[src/rtl/lm_sm_sequencer_pkg.sv]
`default_nettype none
// ============================================================================
//  Module      : lm_sm_sequencer_pkg
//  Description : Shared constants and types for the LM/SM micro-op sequencer.
//                Holds the LM/SM opcode values, the register-mask and
//                register-index widths, and the sequencer state encoding.
//  Revision    : 1.0  initial release
// ============================================================================
package lm_sm_sequencer_pkg;

  // One mask bit per architectural register R0..R7.
  localparam int MASKW = 8;
  // Width of an architectural register index.
  localparam int REGW  = 3;

  // Major opcodes of the load/store-multiple instructions.
  localparam logic [3:0] OPC_LM = 4'b0110;
  localparam logic [3:0] OPC_SM = 4'b0111;

  typedef enum logic [0:0] {
    ST_IDLE   = 1'b0,
    ST_EXPAND = 1'b1
  } state_t;

endpackage : lm_sm_sequencer_pkg
`default_nettype wire

[src/rtl/lm_sm_sequencer_if.sv]
`default_nettype none
// ============================================================================
//  Module      : lm_sm_sequencer_if
//  Description : Decoder-side instruction request, ID/RR enable and flush,
//                plus the micro-op output bundle of the LM/SM sequencer.
//                master : instruction decoder / ID-RR side
//                slave  : lm_sm_sequencer
//  Ports (signals)
//    in_valid, in_LM, in_SM, in_base, in_mask, in_PC, in_PC_plus : request
//    downstream_ready : ID/RR enable, flush : branch-redirect kill
//    in_ready, stall_fetch : sequencer status
//    uop_valid, uop_LM, uop_SM, uop_reg, uop_base, uop_offset, uop_last,
//    uop_PC, uop_PC_plus : registered micro-op
//  Revision    : 1.0  initial release
// ============================================================================
interface lm_sm_sequencer_if
  import lm_sm_sequencer_pkg::*;
#(
  parameter int DW = 16
) ();

  logic             in_valid;
  logic             in_LM;
  logic             in_SM;
  logic [REGW-1:0]  in_base;
  logic [MASKW-1:0] in_mask;
  logic [DW-1:0]    in_PC;
  logic [DW-1:0]    in_PC_plus;
  logic             downstream_ready;
  logic             flush;

  logic             in_ready;
  logic             stall_fetch;
  logic             uop_valid;
  logic             uop_LM;
  logic             uop_SM;
  logic [REGW-1:0]  uop_reg;
  logic [REGW-1:0]  uop_base;
  logic [DW-1:0]    uop_offset;
  logic             uop_last;
  logic [DW-1:0]    uop_PC;
  logic [DW-1:0]    uop_PC_plus;

  modport master (
    output in_valid, in_LM, in_SM, in_base, in_mask, in_PC, in_PC_plus,
    output downstream_ready, flush,
    input  in_ready, stall_fetch,
    input  uop_valid, uop_LM, uop_SM, uop_reg, uop_base, uop_offset,
    input  uop_last, uop_PC, uop_PC_plus
  );

  modport slave (
    input  in_valid, in_LM, in_SM, in_base, in_mask, in_PC, in_PC_plus,
    input  downstream_ready, flush,
    output in_ready, stall_fetch,
    output uop_valid, uop_LM, uop_SM, uop_reg, uop_base, uop_offset,
    output uop_last, uop_PC, uop_PC_plus
  );

endinterface : lm_sm_sequencer_if
`default_nettype wire

[src/rtl/lm_sm_sequencer_lowest_set_bit8.sv]
`default_nettype none
// ============================================================================
//  Module      : lowest_set_bit8
//  Description : Combinational 8-bit priority encoder, lowest bit wins.
//  Ports
//    mask         in  8  candidate bits
//    index        out 3  position of the lowest set bit (0 when none)
//    found        out 1  at least one bit set
//    mask_cleared out 8  mask with the lowest set bit removed
//  Revision    : 1.0  initial release
// ============================================================================
module lowest_set_bit8
  import lm_sm_sequencer_pkg::*;
(
  input  wire logic [MASKW-1:0] mask,
  output logic      [REGW-1:0]  index,
  output logic                  found,
  output logic      [MASKW-1:0] mask_cleared
);

  always_comb begin
    index = '0;
    // Scan high to low so the lowest set bit is the last one written.
    for (int i = MASKW - 1; i >= 0; i--) begin
      if (mask[i]) begin
        index = REGW'(i);
      end
    end
  end

  assign found        = |mask;
  // x & (x-1) drops exactly the lowest set bit.
  assign mask_cleared = mask & (mask - MASKW'(1));

endmodule : lowest_set_bit8
`default_nettype wire

[src/rtl/lm_sm_sequencer.sv]
`default_nettype none
// ============================================================================
//  Module      : lm_sm_sequencer
//  Description : Expands an LM/SM instruction into one micro-op per set mask
//                bit, lowest register first, feeding the ID/RR register.
//                Fetch/decode is stalled while further micro-ops remain.
//  Ports
//    clock  in  1  rising-edge clock
//    clear  in  1  asynchronous active-low reset
//    bus    slave modport of lm_sm_sequencer_if (request, ready, flush,
//           status and registered micro-op outputs)
//  Revision    : 1.0  initial release
// ============================================================================
module lm_sm_sequencer
  import lm_sm_sequencer_pkg::*;
#(
  parameter int DW = 16
) (
  input  wire logic           clock,
  input  wire logic           clear,
  lm_sm_sequencer_if.slave    bus
);

  state_t           r_state, w_nxt_state;
  logic [MASKW-1:0] r_remaining, w_nxt_remaining;

  logic             r_uop_valid,   w_nxt_uop_valid;
  logic             r_uop_lm,      w_nxt_uop_lm;
  logic             r_uop_sm,      w_nxt_uop_sm;
  logic [REGW-1:0]  r_uop_reg,     w_nxt_uop_reg;
  logic [REGW-1:0]  r_uop_base,    w_nxt_uop_base;
  logic [DW-1:0]    r_uop_offset,  w_nxt_uop_offset;
  logic             r_uop_last,    w_nxt_uop_last;
  logic [DW-1:0]    r_uop_pc,      w_nxt_uop_pc;
  logic [DW-1:0]    r_uop_pc_plus, w_nxt_uop_pc_plus;

  logic [MASKW-1:0] w_pe_in;
  logic [REGW-1:0]  w_pe_index;
  logic             w_pe_found;
  logic [MASKW-1:0] w_pe_cleared;
  logic             w_legal;

  // While idle the encoder looks at the incoming mask for the first
  // micro-op; during expansion it walks the remaining mask.
  assign w_pe_in = (r_state == ST_IDLE) ? bus.in_mask : r_remaining;

  lowest_set_bit8 u_pe (
    .mask         (w_pe_in),
    .index        (w_pe_index),
    .found        (w_pe_found),
    .mask_cleared (w_pe_cleared)
  );

  // Exactly one of LM/SM and a non-empty mask; anything else is consumed
  // without producing a micro-op.
  assign w_legal = (bus.in_LM ^ bus.in_SM) & w_pe_found;

  always_comb begin
    w_nxt_state       = r_state;
    w_nxt_remaining   = r_remaining;
    w_nxt_uop_valid   = r_uop_valid;
    w_nxt_uop_lm      = r_uop_lm;
    w_nxt_uop_sm      = r_uop_sm;
    w_nxt_uop_reg     = r_uop_reg;
    w_nxt_uop_base    = r_uop_base;
    w_nxt_uop_offset  = r_uop_offset;
    w_nxt_uop_last    = r_uop_last;
    w_nxt_uop_pc      = r_uop_pc;
    w_nxt_uop_pc_plus = r_uop_pc_plus;

    if (bus.flush) begin
      // Redirect beats both stalls and a simultaneous accept.
      w_nxt_state     = ST_IDLE;
      w_nxt_remaining = '0;
      w_nxt_uop_valid = 1'b0;
      w_nxt_uop_last  = 1'b0;
    end else if (bus.downstream_ready) begin
      case (r_state)
        ST_IDLE: begin
          w_nxt_uop_valid = 1'b0;
          if (bus.in_valid && w_legal) begin
            w_nxt_uop_valid   = 1'b1;
            w_nxt_uop_lm      = bus.in_LM;
            w_nxt_uop_sm      = bus.in_SM;
            w_nxt_uop_reg     = w_pe_index;
            w_nxt_uop_base    = bus.in_base;
            w_nxt_uop_offset  = '0;
            w_nxt_uop_pc      = bus.in_PC;
            w_nxt_uop_pc_plus = bus.in_PC_plus;
            w_nxt_remaining   = w_pe_cleared;
            w_nxt_uop_last    = (w_pe_cleared == '0);
            w_nxt_state       = (w_pe_cleared == '0) ? ST_IDLE : ST_EXPAND;
          end
        end
        ST_EXPAND: begin
          w_nxt_uop_valid  = 1'b1;
          w_nxt_uop_reg    = w_pe_index;
          w_nxt_uop_offset = r_uop_offset + DW'(1);
          w_nxt_remaining  = w_pe_cleared;
          w_nxt_uop_last   = (w_pe_cleared == '0);
          w_nxt_state      = (w_pe_cleared == '0) ? ST_IDLE : ST_EXPAND;
        end
        default: begin
          w_nxt_state = ST_IDLE;
        end
      endcase
    end
  end

  always_ff @(posedge clock or negedge clear) begin
    if (!clear) begin
      r_state <= ST_IDLE;
    end else begin
      r_state <= w_nxt_state;
    end
  end

  always_ff @(posedge clock or negedge clear) begin
    if (!clear) begin
      r_remaining   <= '0;
      r_uop_valid   <= 1'b0;
      r_uop_lm      <= 1'b0;
      r_uop_sm      <= 1'b0;
      r_uop_reg     <= '0;
      r_uop_base    <= '0;
      r_uop_offset  <= '0;
      r_uop_last    <= 1'b0;
      r_uop_pc      <= '0;
      r_uop_pc_plus <= '0;
    end else begin
      r_remaining   <= w_nxt_remaining;
      r_uop_valid   <= w_nxt_uop_valid;
      r_uop_lm      <= w_nxt_uop_lm;
      r_uop_sm      <= w_nxt_uop_sm;
      r_uop_reg     <= w_nxt_uop_reg;
      r_uop_base    <= w_nxt_uop_base;
      r_uop_offset  <= w_nxt_uop_offset;
      r_uop_last    <= w_nxt_uop_last;
      r_uop_pc      <= w_nxt_uop_pc;
      r_uop_pc_plus <= w_nxt_uop_pc_plus;
    end
  end

  assign bus.in_ready    = (r_state == ST_IDLE);
  assign bus.stall_fetch = (r_state == ST_EXPAND);
  assign bus.uop_valid   = r_uop_valid;
  assign bus.uop_LM      = r_uop_lm;
  assign bus.uop_SM      = r_uop_sm;
  assign bus.uop_reg     = r_uop_reg;
  assign bus.uop_base    = r_uop_base;
  assign bus.uop_offset  = r_uop_offset;
  assign bus.uop_last    = r_uop_last;
  assign bus.uop_PC      = r_uop_pc;
  assign bus.uop_PC_plus = r_uop_pc_plus;

endmodule : lm_sm_sequencer
`default_nettype wire

[src/flat_wrapper.sv]
// flat-port wrapper written by rule: the top's interface ports become plain ports
module lm_sm_sequencer_flat import lm_sm_sequencer_pkg::*;
#(
  parameter int DW = 16
)
  (clock, clear, bus_in_valid, bus_in_LM, bus_in_SM, bus_in_base, bus_in_mask, bus_in_PC, bus_in_PC_plus, bus_downstream_ready, bus_flush, bus_in_ready, bus_stall_fetch, bus_uop_valid, bus_uop_LM, bus_uop_SM, bus_uop_reg, bus_uop_base, bus_uop_offset, bus_uop_last, bus_uop_PC, bus_uop_PC_plus);
  lm_sm_sequencer_if #(.DW(DW)) bus_i ();
  input  wire logic clock;
  input  wire logic clear;
  input wire logic [$bits(bus_i.in_valid)-1:0] bus_in_valid;
  input wire logic [$bits(bus_i.in_LM)-1:0] bus_in_LM;
  input wire logic [$bits(bus_i.in_SM)-1:0] bus_in_SM;
  input wire logic [$bits(bus_i.in_base)-1:0] bus_in_base;
  input wire logic [$bits(bus_i.in_mask)-1:0] bus_in_mask;
  input wire logic [$bits(bus_i.in_PC)-1:0] bus_in_PC;
  input wire logic [$bits(bus_i.in_PC_plus)-1:0] bus_in_PC_plus;
  input wire logic [$bits(bus_i.downstream_ready)-1:0] bus_downstream_ready;
  input wire logic [$bits(bus_i.flush)-1:0] bus_flush;
  output wire logic [$bits(bus_i.in_ready)-1:0] bus_in_ready;
  output wire logic [$bits(bus_i.stall_fetch)-1:0] bus_stall_fetch;
  output wire logic [$bits(bus_i.uop_valid)-1:0] bus_uop_valid;
  output wire logic [$bits(bus_i.uop_LM)-1:0] bus_uop_LM;
  output wire logic [$bits(bus_i.uop_SM)-1:0] bus_uop_SM;
  output wire logic [$bits(bus_i.uop_reg)-1:0] bus_uop_reg;
  output wire logic [$bits(bus_i.uop_base)-1:0] bus_uop_base;
  output wire logic [$bits(bus_i.uop_offset)-1:0] bus_uop_offset;
  output wire logic [$bits(bus_i.uop_last)-1:0] bus_uop_last;
  output wire logic [$bits(bus_i.uop_PC)-1:0] bus_uop_PC;
  output wire logic [$bits(bus_i.uop_PC_plus)-1:0] bus_uop_PC_plus;
  assign bus_i.in_valid = bus_in_valid;
  assign bus_i.in_LM = bus_in_LM;
  assign bus_i.in_SM = bus_in_SM;
  assign bus_i.in_base = bus_in_base;
  assign bus_i.in_mask = bus_in_mask;
  assign bus_i.in_PC = bus_in_PC;
  assign bus_i.in_PC_plus = bus_in_PC_plus;
  assign bus_i.downstream_ready = bus_downstream_ready;
  assign bus_i.flush = bus_flush;
  assign bus_in_ready = bus_i.in_ready;
  assign bus_stall_fetch = bus_i.stall_fetch;
  assign bus_uop_valid = bus_i.uop_valid;
  assign bus_uop_LM = bus_i.uop_LM;
  assign bus_uop_SM = bus_i.uop_SM;
  assign bus_uop_reg = bus_i.uop_reg;
  assign bus_uop_base = bus_i.uop_base;
  assign bus_uop_offset = bus_i.uop_offset;
  assign bus_uop_last = bus_i.uop_last;
  assign bus_uop_PC = bus_i.uop_PC;
  assign bus_uop_PC_plus = bus_i.uop_PC_plus;
  lm_sm_sequencer #(.DW(DW)) u_core (.clock(clock), .clear(clear), .bus(bus_i));
endmodule
[config.mk]
export PLATFORM = asap7
export DESIGN_NAME = lm_sm_sequencer_flat
export DESIGN_NICKNAME = d
export VERILOG_FILES = /design/src/rtl/lm_sm_sequencer_pkg.sv /design/src/rtl/lm_sm_sequencer_if.sv /design/src/rtl/lm_sm_sequencer_lowest_set_bit8.sv /design/src/rtl/lm_sm_sequencer.sv /design/src/flat_wrapper.sv
export SDC_FILE = /design/constraint.sdc
export NUM_CORES = 1
export LEC_CHECK = 0
export ABC_AREA = 0
export BUFFER_PORTS_ARGS = -buffer_cell BUFx2_ASAP7_75t_R
export CAP_MARGIN = 30
export CORE_UTILIZATION = 58
export CORNER = TC
export DETAILED_ROUTE_END_ITERATION = 10
export PLACE_DENSITY = 0.95
export SYNTH_ARGS = -nofsm -noshare
export SYNTH_HDL_FRONTEND = slang
export SYNTH_SLANG_ARGS = --single-unit
export TNS_END_PERCENT = 30
[constraint.sdc]
# times in ps, capacitances in fF
create_clock -name clock -period 700 [get_ports clock]
set_clock_uncertainty 15 [all_clocks]
set_input_delay 70 -clock clock [delete_from_list [all_inputs] [get_ports clock]]
set_output_delay 70 -clock clock [all_outputs]
set_load 2 [all_outputs]
## Yosys cells after proc, flatten, opt, wreduce, memory -nomap -nowiden

Cells that the tools add are included.

| operators by class | value |
|---|---|
| $add $sub $neg | 2 |
| eq/ne operators | 2 |
| mux-type cells | 30 |
| bitwise operators | 5 |
| reductions and logical operators | 7 |

Operator list:

| operator | number |
|---|---|
| 8-bit two-way mux | 4 |
| 16-bit one-hot mux with 2 select lines | 1 |
| 3-bit two-way mux | 9 |
| 16-bit by 1-bit adder with 16-bit output, second input constant | 1 |
| 16-bit two-way mux | 1 |
| 8-bit one-hot mux with 2 select lines | 1 |
| 1-bit two-way mux | 10 |
| 8-bit AND | 1 |
| 8-bit logical NOT | 1 |
| 8-bit OR reduction | 1 |
| 8-bit by 1-bit subtractor with 8-bit output, second input constant | 1 |
| 1-bit one-hot mux with 2 select lines | 3 |
| 3-bit one-hot mux with 2 select lines | 1 |
| 4-bit AND reduction | 1 |
| 3-bit by 2-bit != test with 1-bit output, second input constant | 1 |
| 3-bit AND reduction | 1 |
| 2-bit by 1-bit != test with 1-bit output, second input constant | 1 |
| 1-bit NOT | 2 |
| 2-bit AND reduction | 1 |
| 2-bit nonzero test | 1 |
| 1-bit AND | 1 |
| 1-bit logical AND | 1 |
| 1-bit bitwise XOR | 1 |

| storage, ports and cells | value |
|---|---|
| flip-flop bits (word level) | 67 |
| input bits | 50 |
| output and inout bits | 60 |
| word-level logic and storage cells | 57 |

## Logic depth before layout (Yosys ltp)

Gate-level depths: netlist (run 1).

| logic depth | value |
|---|---|
| depth in word-level cells | 11 |
| mapped depth | 8 |
| gate-level depth less buffers | 6 |

## Hierarchy

Synthesis (run 1) repeated with hierarchy kept, for this count alone.

| unflattened totals | value |
|---|---|
| cells, all modules | 362 |
| area, all modules | 49.820 um^2 |

By module, submodules not included:

| module | instances | cells each | area each (um^2) | sequential area each (um^2) |
|---|---|---|---|---|
| lm_sm_sequencer | 1 | 334 | 47.443 | 25.398 |
| lowest_set_bit8 | 1 | 28 | 2.377 | 0.000 |

## Worst setup path after synthesis (run 1)

No wires, ideal clock.

| timing | value |
|---|---|
| path type | register to register |
| from | register u_core.r_state, in the netlist u_core.bus.stall_fetch |
| to | register u_core.r_uop_pc[0], in the netlist u_core.bus.uop_PC[0] |
| setup time | 18.8 ps |
| arrival time | 318.0 ps |
| path slack | 348.2 ps |
| stages on the path, launching flop included | 9 |
| path buffers | 3 |
| clock period less this slack | 351.8 ps |
| path through | DFFASRHQNx1 BUFx2 INVx2 OR3x1 AOI22x1 AO211x2 BUFx2 BUFx2 OA21x2 |

| between the ends | value |
|---|---|
| longest elaborated chain between the ends | 5 |

RTL lines:

| element | line | RTL |
|---|---|---|
| from (decl) | lm_sm_sequencer.sv:24 | `state_t r_state, w_nxt_state;` |
| from (signal assigned) | lm_sm_sequencer.sv:114 | `r_state <= w_nxt_state;` |
| 8-bit two-way mux | lm_sm_sequencer.sv:45 | `assign w_pe_in = (r_state == ST_IDLE) ? bus.in_mask : r_remaining;` |
| 8-bit OR reduction | lm_sm_sequencer_lowest_set_bit8.sv:31 | `assign found = \|mask;` |
| 1-bit AND | lm_sm_sequencer.sv:56 | `assign w_legal = (bus.in_LM ^ bus.in_SM) & w_pe_found;` |
| 1-bit logical AND | lm_sm_sequencer.sv:81 | `if (bus.in_valid && w_legal) begin` |
| 4-bit AND reduction (no line) * | - |  |
| to (signal assigned) | lm_sm_sequencer.sv:139 | `r_uop_pc <= w_nxt_uop_pc;` |
| to (decl) | lm_sm_sequencer.sv:34 | `logic [DW-1:0] r_uop_pc, w_nxt_uop_pc;` |

Mark *: on every way between the ends. The rest lies on a longest branch, timed or not.
A chain may end at the register's enable or synchronous reset.

## Worst setup path in the final report (run 1)

| timing | value |
|---|---|
| from | register u_core.r_state, in the netlist u_core.bus.stall_fetch |
| to | register u_core.r_uop_pc_plus[8], in the netlist u_core.bus.uop_PC_plus[8] |

| between the ends | value |
|---|---|
| longest elaborated chain between the ends | 5 |

RTL lines:

| element | line | RTL |
|---|---|---|
| 8-bit two-way mux | lm_sm_sequencer.sv:45 |  |
| 8-bit OR reduction | lm_sm_sequencer_lowest_set_bit8.sv:31 |  |
| 1-bit AND | lm_sm_sequencer.sv:56 |  |
| 1-bit logical AND | lm_sm_sequencer.sv:81 |  |
| 4-bit AND reduction (no line) * | - |  |
| to (signal assigned) | lm_sm_sequencer.sv:140 | `r_uop_pc_plus <= w_nxt_uop_pc_plus;` |
| to (decl) | lm_sm_sequencer.sv:35 | `logic [DW-1:0] r_uop_pc_plus, w_nxt_uop_pc_plus;` |

Marked as above.

==> impl_metrics.py, run 1 <==
metrics = {
    "status": {
        "status": "finished, final reports clean",
    },
    "sta": {
        "final_max_slew_viol_count": 0,
        "worst_slew_pin_slew_ps": 217,
        "finalHoldViolCount": 0,
        "timing.fmax_mhz": 1940,
        "slew_headroom_pct": 32.1,
        "tns_ps": 0,
        "finalSetupViolCount": 0,
        "grt_setup_unrepaired": "no",
        "fin_hold_ws_ps": 7.32,
        "layout_min_cycle_time_ps": 516,
        "final.period_utilization_pct": 73.7,
    },
    "placed_design": {
        "place_hpwl_um": 794,
        "gp_congestion": 0.533,
        "portBuffers": 109,
        "dp_cells": 594,
        "place_area_sq_um": 63.0,
    },
    "clock_network": {
        "clock_sinks": 66,
        "post_cts_resized": 0,
        "cts_made_buffers": 9,
        "cts_post_setup_buffers_inserted": 0,
        "clkLatencyLatePin_ps": 64,
        "cts_buffer_depth": 2,
        "tritoncts": "built",
        "cts-hold-fix-buffers": 0,
        "path_clk_slew_ps": 38,
        "ctsHtreeMaxLevel": 3,
        "cts-root-buf": "BUFx2",
    },
    "floorplan": {
        "start_util_pct": 59.9,
        "die-height_um": 11.4,
        "die_area_sq_um": 130,
        "die_w_um": 11.4,
        "io_pins": 110,
        "num_rows": 34,
        "core-area_sq_um": 85.8,
    },
    "yosys": {
        "synth_common_cells": "69 x INVx1, 66 x DFFASRHQNx1, 49 x OA21x2",
        "synth_cell_types": 35,
        "syn_inst": 367,
        "ys_ff_latch": 66,
        "yosys.area.top_type": "DFFASRHQNx1",
        "yosys-top-cells-area": "DFFASRHQNx1 49%, OA21x2 9.7%, NAND2x1 8.0%",
        "ys_seq_area_share_pct": 48.7,
        "ys.flop_type": "DFFASRHQNx1",
        "yosysTopAreaCellShare_pct": 48.7,
        "yosysWarnings": 1,
        "avgSynthCellArea_sq_um": 0.140,
        "async_reset_ff_share_pct": 100,
        "yosysMostFrequentCell": "INVx1",
        "synth_area_sq_um": 51.3,
    },
    "global_routing": {
        "gr-total-overflow": 0,
        "grt_pass1_wl_mm": 1.69,
        "grt_pass1_vias": 3592,
        "grtUsageTotal_pct": 9.73,
        "grt_max_degree": 67,
    },
    "finish": {
        "fillers": 435,
        "seq_area_sq_um": 25.0,
        "antenna_cells": 0,
        "multi_input_area_sq_um": 21.9,
        "final_area_sq_um": 64.5,
        "fin_util_pct": 75.2,
        "syn2layout_area_growth_pct": 25.6,
        "fin_nets": 587,
        "finalNonFillerCells": 610,
        "drive_gt1_share_pct": 39.3,
    },
    "min_path": {
        "min_path_type": "input pin to flip-flop",
        "hold_end": "u_core.bus.uop_PC_plus[6]",
        "hold_path_startpoint": "bus_in_PC_plus[6]",
        "min_path_cells": 2,
    },
    "drt": {
        "route.detailed.drc": 0,
        "final_antenna_net_count": 0,
        "wl_m4_um": 163,
        "via_per_inst": 6.44,
        "wl_m3_um": 470,
        "firstDrtPassIters": 4,
        "drt_iter0_drc": 175,
        "wl_per_cell_um": 1.70,
        "routed_wl_mm": 1.04,
        "via_count": 3928,
        "wl_m2_um": 362,
    },
    "worst_setup_path": {
        "cp.required_ps": 730,
        "reg2reg_slack_ps": 184,
        "worst_setup_path_end_kind": "flip-flop",
        "startpoint_type": "flip-flop",
        "cp.arrival_ps": 545,
        "critPathKind": "flip-flop to flip-flop",
        "r2r_end": "u_core.bus.uop_PC_plus[8]",
        "crit_fanout": 46,
        "rr_worst_depth": 6,
        "regToRegStartpoint": "u_core.bus.stall_fetch",
    },
    "flow_run": {
        "cap_violations": 0,
    },
    "power": {
        "ir_drop_mv": 1.65,
        "leakagePower_uw": 0.0441,
        "cellPowerDensity_nw_per_um2": 5000,
    },
}
cells by family after synthesis:
kind of cell    count (synthesis)  synth area share (%)
fa+ha+maj                       3                 0.767
simple gates                   95                  16.6
flops                          66                  48.7
other cells                     1                0.0852
buf+inv                        88                  8.61
xor+xnor                        1                 0.312
compound gates                113                  24.9
cell usage in the layout, fill, tap and decap left out, types with 3 or more instances in the layout:
master	synthesis	final
AND2x2	9	9
AND3x1	3	3
AO211x2	3	3
AO21x1	18	18
AO22x1	4	4
AO32x1	12	12
AOI21x1	5	5
AOI22x1	3	3
BUFx2	16	120
BUFx3	2	3
DFFASRHQNx1	66	66
INVx1	69	69
MAJx2	3	3
NAND2x1	47	47
NOR2x1	5	5
OA211x2	4	4
OA21x2	49	49
OAI21x1	8	8
OR2x2	7	7
OR3x1	15	15
TIEHIx1	1	66
worst max-delay path by stage:
stage                                start                        end  slack, ps
finish              u_core.bus.stall_fetch  u_core.bus.uop_PC_plus[8]        184
global route        u_core.bus.stall_fetch  u_core.bus.uop_PC_plus[8]        169
CTS                 u_core.bus.stall_fetch     u_core.bus.uop_base[0]        193
detailed placement  u_core.bus.stall_fetch     u_core.bus.uop_base[0]        199
global placement    u_core.bus.stall_fetch       u_core.bus.uop_PC[6]        211
floorplan           u_core.bus.stall_fetch       u_core.bus.uop_PC[0]        348
worst max-delay path, stage by stage (launching register included):
cell	delay, ps
DFFASRHQNx1	116
INVx2	51
OR3x1	52
AOI22x1	29
AO211x2	89
BUFx3	86
OA21x2	42
metal layers:
metal | vias to the layer above | GRT usage, % | part of all wire, %
M4 | 53 | 3.61 | 16
M7 | - | 0 | 0
M5 | 0 | 3.05 | 3.8
M6 | 0 | 0 | 0
M1 | 1484 | - | -
M3 | 330 | 17.8 | 45
M2 | 2061 | 23.8 | 35
metrics by stage:
step,setup WS (ps),total power [uW]
finish,184,322
global route,169,333
CTS,193,323
detailed placement,199,256
global placement,211,253
floorplan,348,218
report_power, final:
part / internal (uW) / switching, uW / leakage (uW)
Clock: 29.6 / 40.2 / 0.00165
Sequential: 121 / 20.6 / 0.0115
Combinational: 57.5 / 53.5 / 0.0310
Total: 208 / 114 / 0.0441
area by class of cell:
class / instances / area share [%]
Sequential cell: 66 / 38.8
Multi-Input combinational cell: 212 / 33.9
Timing Repair Buffer: 112 / 12.7
Inverter: 70 / 4.77
Tie cell: 66 / 4.48
Tap cell: 68 / 3.07
Clock buffer: 13 / 1.88
Clock inverter: 3 / 0.384
Power figures use the tool's default switching activity.
==> run 2: changes to the inputs <==
--- a/config.mk
+++ b/config.mk
@@ -8,10 +8,10 @@
 export ABC_AREA = 0
 export BUFFER_PORTS_ARGS = -buffer_cell BUFx2_ASAP7_75t_R
 export CAP_MARGIN = 30
-export CORE_UTILIZATION = 58
+export CORE_UTILIZATION = 54
 export CORNER = TC
 export DETAILED_ROUTE_END_ITERATION = 10
-export PLACE_DENSITY = 0.95
+export PLACE_DENSITY = 0.91
 export SYNTH_ARGS = -nofsm -noshare
 export SYNTH_HDL_FRONTEND = slang
 export SYNTH_SLANG_ARGS = --single-unit
==> constraint.sdc (replaced) <==
# times in ps, capacitances in fF
create_clock -name clock -period 480 [get_ports clock]
set_clock_uncertainty 15 [all_clocks]
set_input_delay 48 -clock clock [delete_from_list [all_inputs] [get_ports clock]]
set_output_delay 48 -clock clock [all_outputs]
set_load 2 [all_outputs]
==> run 2 against run 1 <==
Hold slack got worse by 1.5 ps; via count increased by 7.3%; largest power group unchanged; highest routed layer unchanged; first-iteration DRC count increased by 15%; power grew 50%; count of clock-buffer cells in the layout stayed put.
==> impl_metrics.py, run 2 (synthesized netlist as in run 1, its figures left out) <==
metrics = {
    "clock_network": {
        "clock_sinks": 66,
        "cts-root-buf": "BUFx2",
        "path_clk_slew_ps": 33,
        "cts_made_buffers": 9,
        "cts_post_setup_buffers_inserted": 0,
        "clkLatencyLatePin_ps": 63,
        "ctsHtreeMaxLevel": 3,
        "cts_buffer_depth": 2,
        "tritoncts": "built",
    },
    "finish": {
        "fillers": 440,
        "layout_common_cells": "171 x BUFx2, 69 x INVx1, 66 x DFFASRHQNx1, 66 x TIEHIx1, 49 x OA21x2",
        "drive_gt1_share_pct": 44.7,
        "syn2layout_area_growth_pct": 33.7,
        "antenna_cells": 0,
        "fin_util_pct": 74.7,
        "final_common_cell": "BUFx2",
        "fin_nets": 642,
        "finalNonFillerCells": 665,
    },
    "floorplan": {
        "die_area_sq_um": 138,
        "start_util_pct": 55.9,
        "die_w_um": 11.8,
        "core-area_sq_um": 91.9,
        "num_rows": 35,
        "io_pins": 110,
        "die-height_um": 11.8,
    },
    "sta": {
        "finalSetupViolCount": 0,
        "timing.fmax_mhz": 2290,
        "worst_slack_ps": 43.3,
        "finalHoldViolCount": 0,
        "slew_headroom_pct": 40.7,
        "tns_ps": 0,
        "layout_min_cycle_time_ps": 437,
        "final_max_slew_viol_count": 0,
        "fin_hold_ws_ps": 5.79,
        "worst_slew_pin_slew_ps": 190,
        "final.period_utilization_pct": 91.0,
        "grt_setup_unrepaired": "no",
    },
    "drt": {
        "wl_m3_um": 564,
        "wl_m2_um": 396,
        "wl_m4_um": 170,
        "firstDrtPassIters": 4,
        "dr.max_layer_used": "M5",
        "via_per_inst": 6.34,
        "drt_iter0_drc": 202,
        "wl_per_cell_um": 1.76,
        "routed_wl_mm": 1.17,
        "route.detailed.drc": 0,
        "final_antenna_net_count": 0,
        "via_count": 4215,
    },
    "min_path": {
        "min_path_cells": 3,
        "min_path_type": "input pin to flip-flop",
    },
    "power": {
        "leakagePower_uw": 0.0483,
        "ir_drop_mv": 2.29,
        "cellPowerDensity_nw_per_um2": 7030,
    },
    "worst_setup_path": {
        "startpoint_type": "flip-flop",
        "worst_setup_path_end_kind": "flip-flop",
        "crit_fanout": 54,
        "cp.required_ps": 509,
        "rr_worst_depth": 6,
        "cp.arrival_ps": 466,
        "critPathKind": "flip-flop to flip-flop",
    },
    "flow_run": {
        "cap_violations": 0,
    },
    "placed_design": {
        "place_hpwl_um": 838,
        "dp_slack_ps": 60.5,
        "dp_cells": 598,
        "gp_congestion": 0.527,
        "portBuffers": 109,
    },
    "status": {
        "status": "finished, final reports clean",
    },
    "global_routing": {
        "grtUsageTotal_pct": 10.3,
        "gr-total-overflow": 0,
        "grt_pass1_vias": 3953,
        "grt_pass1_wl_mm": 1.85,
        "grt_max_degree": 55,
    },
}
==> run 2: cell types whose count changed in the layout (fill, tap and decap cells not counted) <==
cell and change:
BUFx10 -1, BUFx2 +51, BUFx3 +1, BUFx6f +1, BUFx8 +3, INVx3 -2
INVx4 +1, INVx5 -1
==> run 2: path summary, 6_finish.rpt <==
| check | from | end | slack (ps) |
|---|---|---|---|
| setup / recovery | u_core.bus.stall_fetch | u_core.bus.uop_PC[11] | 43 |
| hold / removal | bus_in_PC_plus[2] | u_core.bus.uop_PC_plus[2] | 6 |
| setup reg to reg | u_core.bus.stall_fetch | u_core.bus.uop_PC[11] | 43 |
| hold reg to reg | u_core.bus.uop_last | u_core.bus.uop_last | 41 |
| max in group asynchronous | clear | u_core.bus.uop_PC_plus[15] | 305 |
| min in group asynchronous | clear | u_core.bus.uop_PC[8] | 9 |
==> run 2: worst max-delay path, stage by stage, from the launching register on <==
cell and delay [ps]:
DFFASRHQNx1 119, INVx2 50, OR3x1 52, AOI22x1 30, AO211x2 49, BUFx6f 45, OA21x2 38
==> run 2: layout make-up <==
type                    instances  area (sq um)  area share, %
tie cells                      66          2.89           4.20
flip-flops and latches         66          25.0           36.4
clock buffers                  13          1.39           2.02
clock inverters                 1        0.0875          0.127
repair buffers                167          12.3           17.9
multi-input cells             212          21.9           31.8
well taps                      70          2.04           2.97
inverters                      70          3.08           4.48
==> run 2: metrics by stage <==
step | instance area, sq um | total power (uW)
floorplan | 54.2 | 318
global placement | 63.3 | 370
detailed placement | 63.3 | 373
CTS | 67.5 | 480
global route | 68.7 | 500
finish | 68.7 | 483
==> run 2: where the power goes <==
group | total, uW | internal, uW | switching, uW
combinational | 171 | 89.7 | 81.0
sequential | 207 | 177 | 30.5
clock | 105 | 49.2 | 55.4
total | 483 | 316 | 167
==> run 2: what timing repair did <==
action / in CTS / in global routing
gates resized for setup: 0 / 0
endpoints found under the hold margin: 40 / 16
setup endpoints to repair: 0 / 0
hold buffers: 37 / 16
==> run 2: per-layer routing <==
metal	vias up	global-route usage (%)
M7	-	0
M6	0	0
M5	0	3.03
M4	50	3.89
M3	323	20.4
M2	2250	23.4
M1	1592	-
==> run 3: changes to the inputs <==
--- a/config.mk
+++ b/config.mk
@@ -12,6 +12,7 @@
 export CORNER = TC
 export DETAILED_ROUTE_END_ITERATION = 10
 export PLACE_DENSITY = 0.91
+export RECOVER_POWER = 100
 export SYNTH_ARGS = -nofsm -noshare
 export SYNTH_HDL_FRONTEND = slang
 export SYNTH_SLANG_ARGS = --single-unit
==> constraint.sdc (replaced) <==
# times in ps, capacitances in fF
create_clock -name clock -period 435 [get_ports clock]
set_clock_uncertainty 15 [all_clocks]
set_input_delay 43.5 -clock clock [delete_from_list [all_inputs] [get_ports clock]]
set_output_delay 43.5 -clock clock [all_outputs]
set_load 2 [all_outputs]
==> run 3 against run 2 <==
Fmax is 6.9% higher; cell count up 3.9%; register-to-register slack got worse by 17 ps; clock power increased by 8%; sequential cell count stayed put; largest power group unchanged.
==> impl_metrics.py, run 3 (synthesized netlist as in run 1, its figures left out) <==
metrics = {
    "clock_network": {
        "cts_made_buffers": 9,
        "tritoncts": "built",
        "cts-root-buf": "BUFx2",
        "cts_buffer_depth": 2,
        "clkLatencyLatePin_ps": 63,
        "post_cts_resized": 0,
        "path_clk_slew_ps": 35,
        "clock_sinks": 66,
        "ctsHtreeMaxLevel": 3,
    },
    "floorplan": {
        "die_area_sq_um": 138,
        "num_rows": 35,
        "io_pins": 110,
        "start_util_pct": 55.9,
        "die_w_um": 11.8,
        "core-area_sq_um": 91.9,
        "die-height_um": 11.8,
    },
    "global_routing": {
        "gr-total-overflow": 0,
        "grt_pass1_vias": 4210,
        "grt_max_degree": 47,
        "grtUsageTotal_pct": 10.8,
        "grt_pass1_wl_mm": 1.96,
    },
    "worst_setup_path": {
        "cpLargestDelayFamily": "compound AO/OA/AOI/OAI gates",
        "crit_fanout": 27,
        "worst_setup_path_end_kind": "flip-flop",
        "cp_slowest_stage_delay_ps": 78,
        "startpoint_type": "flip-flop",
        "crit_chain": "BUFx6f, NOR2x1, AO21x1, AOI211x1, AO211x2, BUFx2, OA21x2",
        "slowest_stage": "AO211x2",
        "cp.required_ps": 466,
        "path_buf_inv": 2,
        "cp.arrival_ps": 440,
        "critPathKind": "flip-flop to flip-flop",
    },
    "sta": {
        "final_max_slew_viol_count": 0,
        "grt_setup_unrepaired": "no",
        "worst_slew_pin_slew_ps": 209,
        "finalSetupViolCount": 0,
        "tns_ps": 0,
        "finalHoldViolCount": 0,
        "layout_min_cycle_time_ps": 409,
        "timing.fmax_mhz": 2450,
        "slew_headroom_pct": 34.8,
        "final.period_utilization_pct": 93.9,
        "fin_hold_ws_ps": 6.57,
    },
    "placed_design": {
        "portBuffers": 109,
        "gp_congestion": 0.527,
        "place_hpwl_um": 820,
    },
    "drt": {
        "route.detailed.drc": 0,
        "drt_iter0_drc": 129,
        "via_per_inst": 6.32,
        "wl_per_cell_um": 1.76,
        "firstDrtPassIters": 3,
        "final_antenna_net_count": 0,
        "via_count": 4367,
        "routed_wl_mm": 1.22,
    },
    "min_path": {
        "min_path_type": "input pin to flip-flop",
    },
    "finish": {
        "drive_gt1_share_pct": 46.9,
        "syn2layout_area_growth_pct": 37.3,
        "final_common_cell": "BUFx2",
        "antenna_cells": 0,
        "layout_common_cells": "197 x BUFx2, 70 x INVx1, 66 x DFFASRHQNx1, 66 x TIEHIx1, 49 x OA21x2",
        "fin_nets": 666,
    },
    "power": {
        "cellPowerDensity_nw_per_um2": 7590,
        "ir_drop_mv": 2.76,
        "leakagePower_uw": 0.0501,
    },
    "flow_run": {
        "cap_violations": 0,
    },
    "status": {
        "status": "finished, final reports clean",
    },
}
-- run 3: cell types whose count changed in the layout (fill, tap and decap cells not counted) --
cell,delta
BUFx3,-4
INVx1,+1
BUFx2,+26
BUFx6f,+2
INVx6,+1
INVx2,-1
INVx4,+1
INVx3,+2
BUFx8,-2
-- run 3: path summary, 6_finish.rpt --
check,from,end,slack (ps),cells after the start
min in group asynchronous,clear,u_core.bus.uop_base[2],19,4
setup / recovery,u_core.bus.stall_fetch,u_core.bus.uop_PC_plus[11],26,7
setup reg to reg,u_core.bus.stall_fetch,u_core.bus.uop_PC_plus[11],26,7
max in group asynchronous,clear,u_core.bus.uop_offset[7],307,4
hold reg to reg,u_core.bus.uop_reg[1],u_core.bus.uop_reg[1],41,1
hold / removal,bus_in_mask[1],u_core.r_remaining[1],7,3
-- run 3: repair_timing --
item / in CTS / in global routing
hold buffers: 75 / 2
hold endpoints to repair: 57 / 2
setup buffers: 0 / 0
-- run 3: stage by stage --
stage	utilization, %	instances	area [sq um]	worst slack (ps)	power (uW)
floorplan	-	432	54.2	83.2	351
global placement	69.1	598	63.5	54.3	408
detailed placement	69.1	598	63.5	48.6	413
CTS	76.7	689	70.4	39.0	534
global route	76.7	691	70.5	12.3	554
finish	76.7	691	70.5	26.4	535
-- run 3: final cells by class --
| cell class | instances | area, sq um |
|---|---|---|
| Fill cell | 424 | 21.4 |
| Tie cell | 66 | 2.89 |
| Tap cell | 70 | 2.04 |
| Multi-Input combinational cell | 212 | 21.9 |
| Sequential cell | 66 | 25.0 |
| Clock inverter | 5 | 0.437 |
| Inverter | 70 | 3.06 |
| Clock buffer | 11 | 1.04 |
| Timing Repair Buffer | 191 | 14.1 |
-- run 3: tightest hold or removal path: cells and delay by family --
family / cells / cell delay [ps]
buffers and inverters: 2 / 37
AO/OA/AOI/OAI: 1 / 24
-- run 3: report_power, final --
group | switching, uW | total, uW | leakage [uW] | internal (uW)
clock network | 69.7 | 113 | 0.00167 | 43.7
logic | 91.9 | 194 | 0.0370 | 102
registers | 33.1 | 228 | 0.0115 | 195
total | 195 | 535 | 0.0501 | 340
-- run 3: routing by layer --
metal,wire length [um],up-vias,GRT usage (%)
M3,605,363,23.1
M1,-,1642,-
M7,0,-,0
M5,44,0,2.90
M6,0,0,0
M2,405,2306,24.0
M4,160,56,3.01
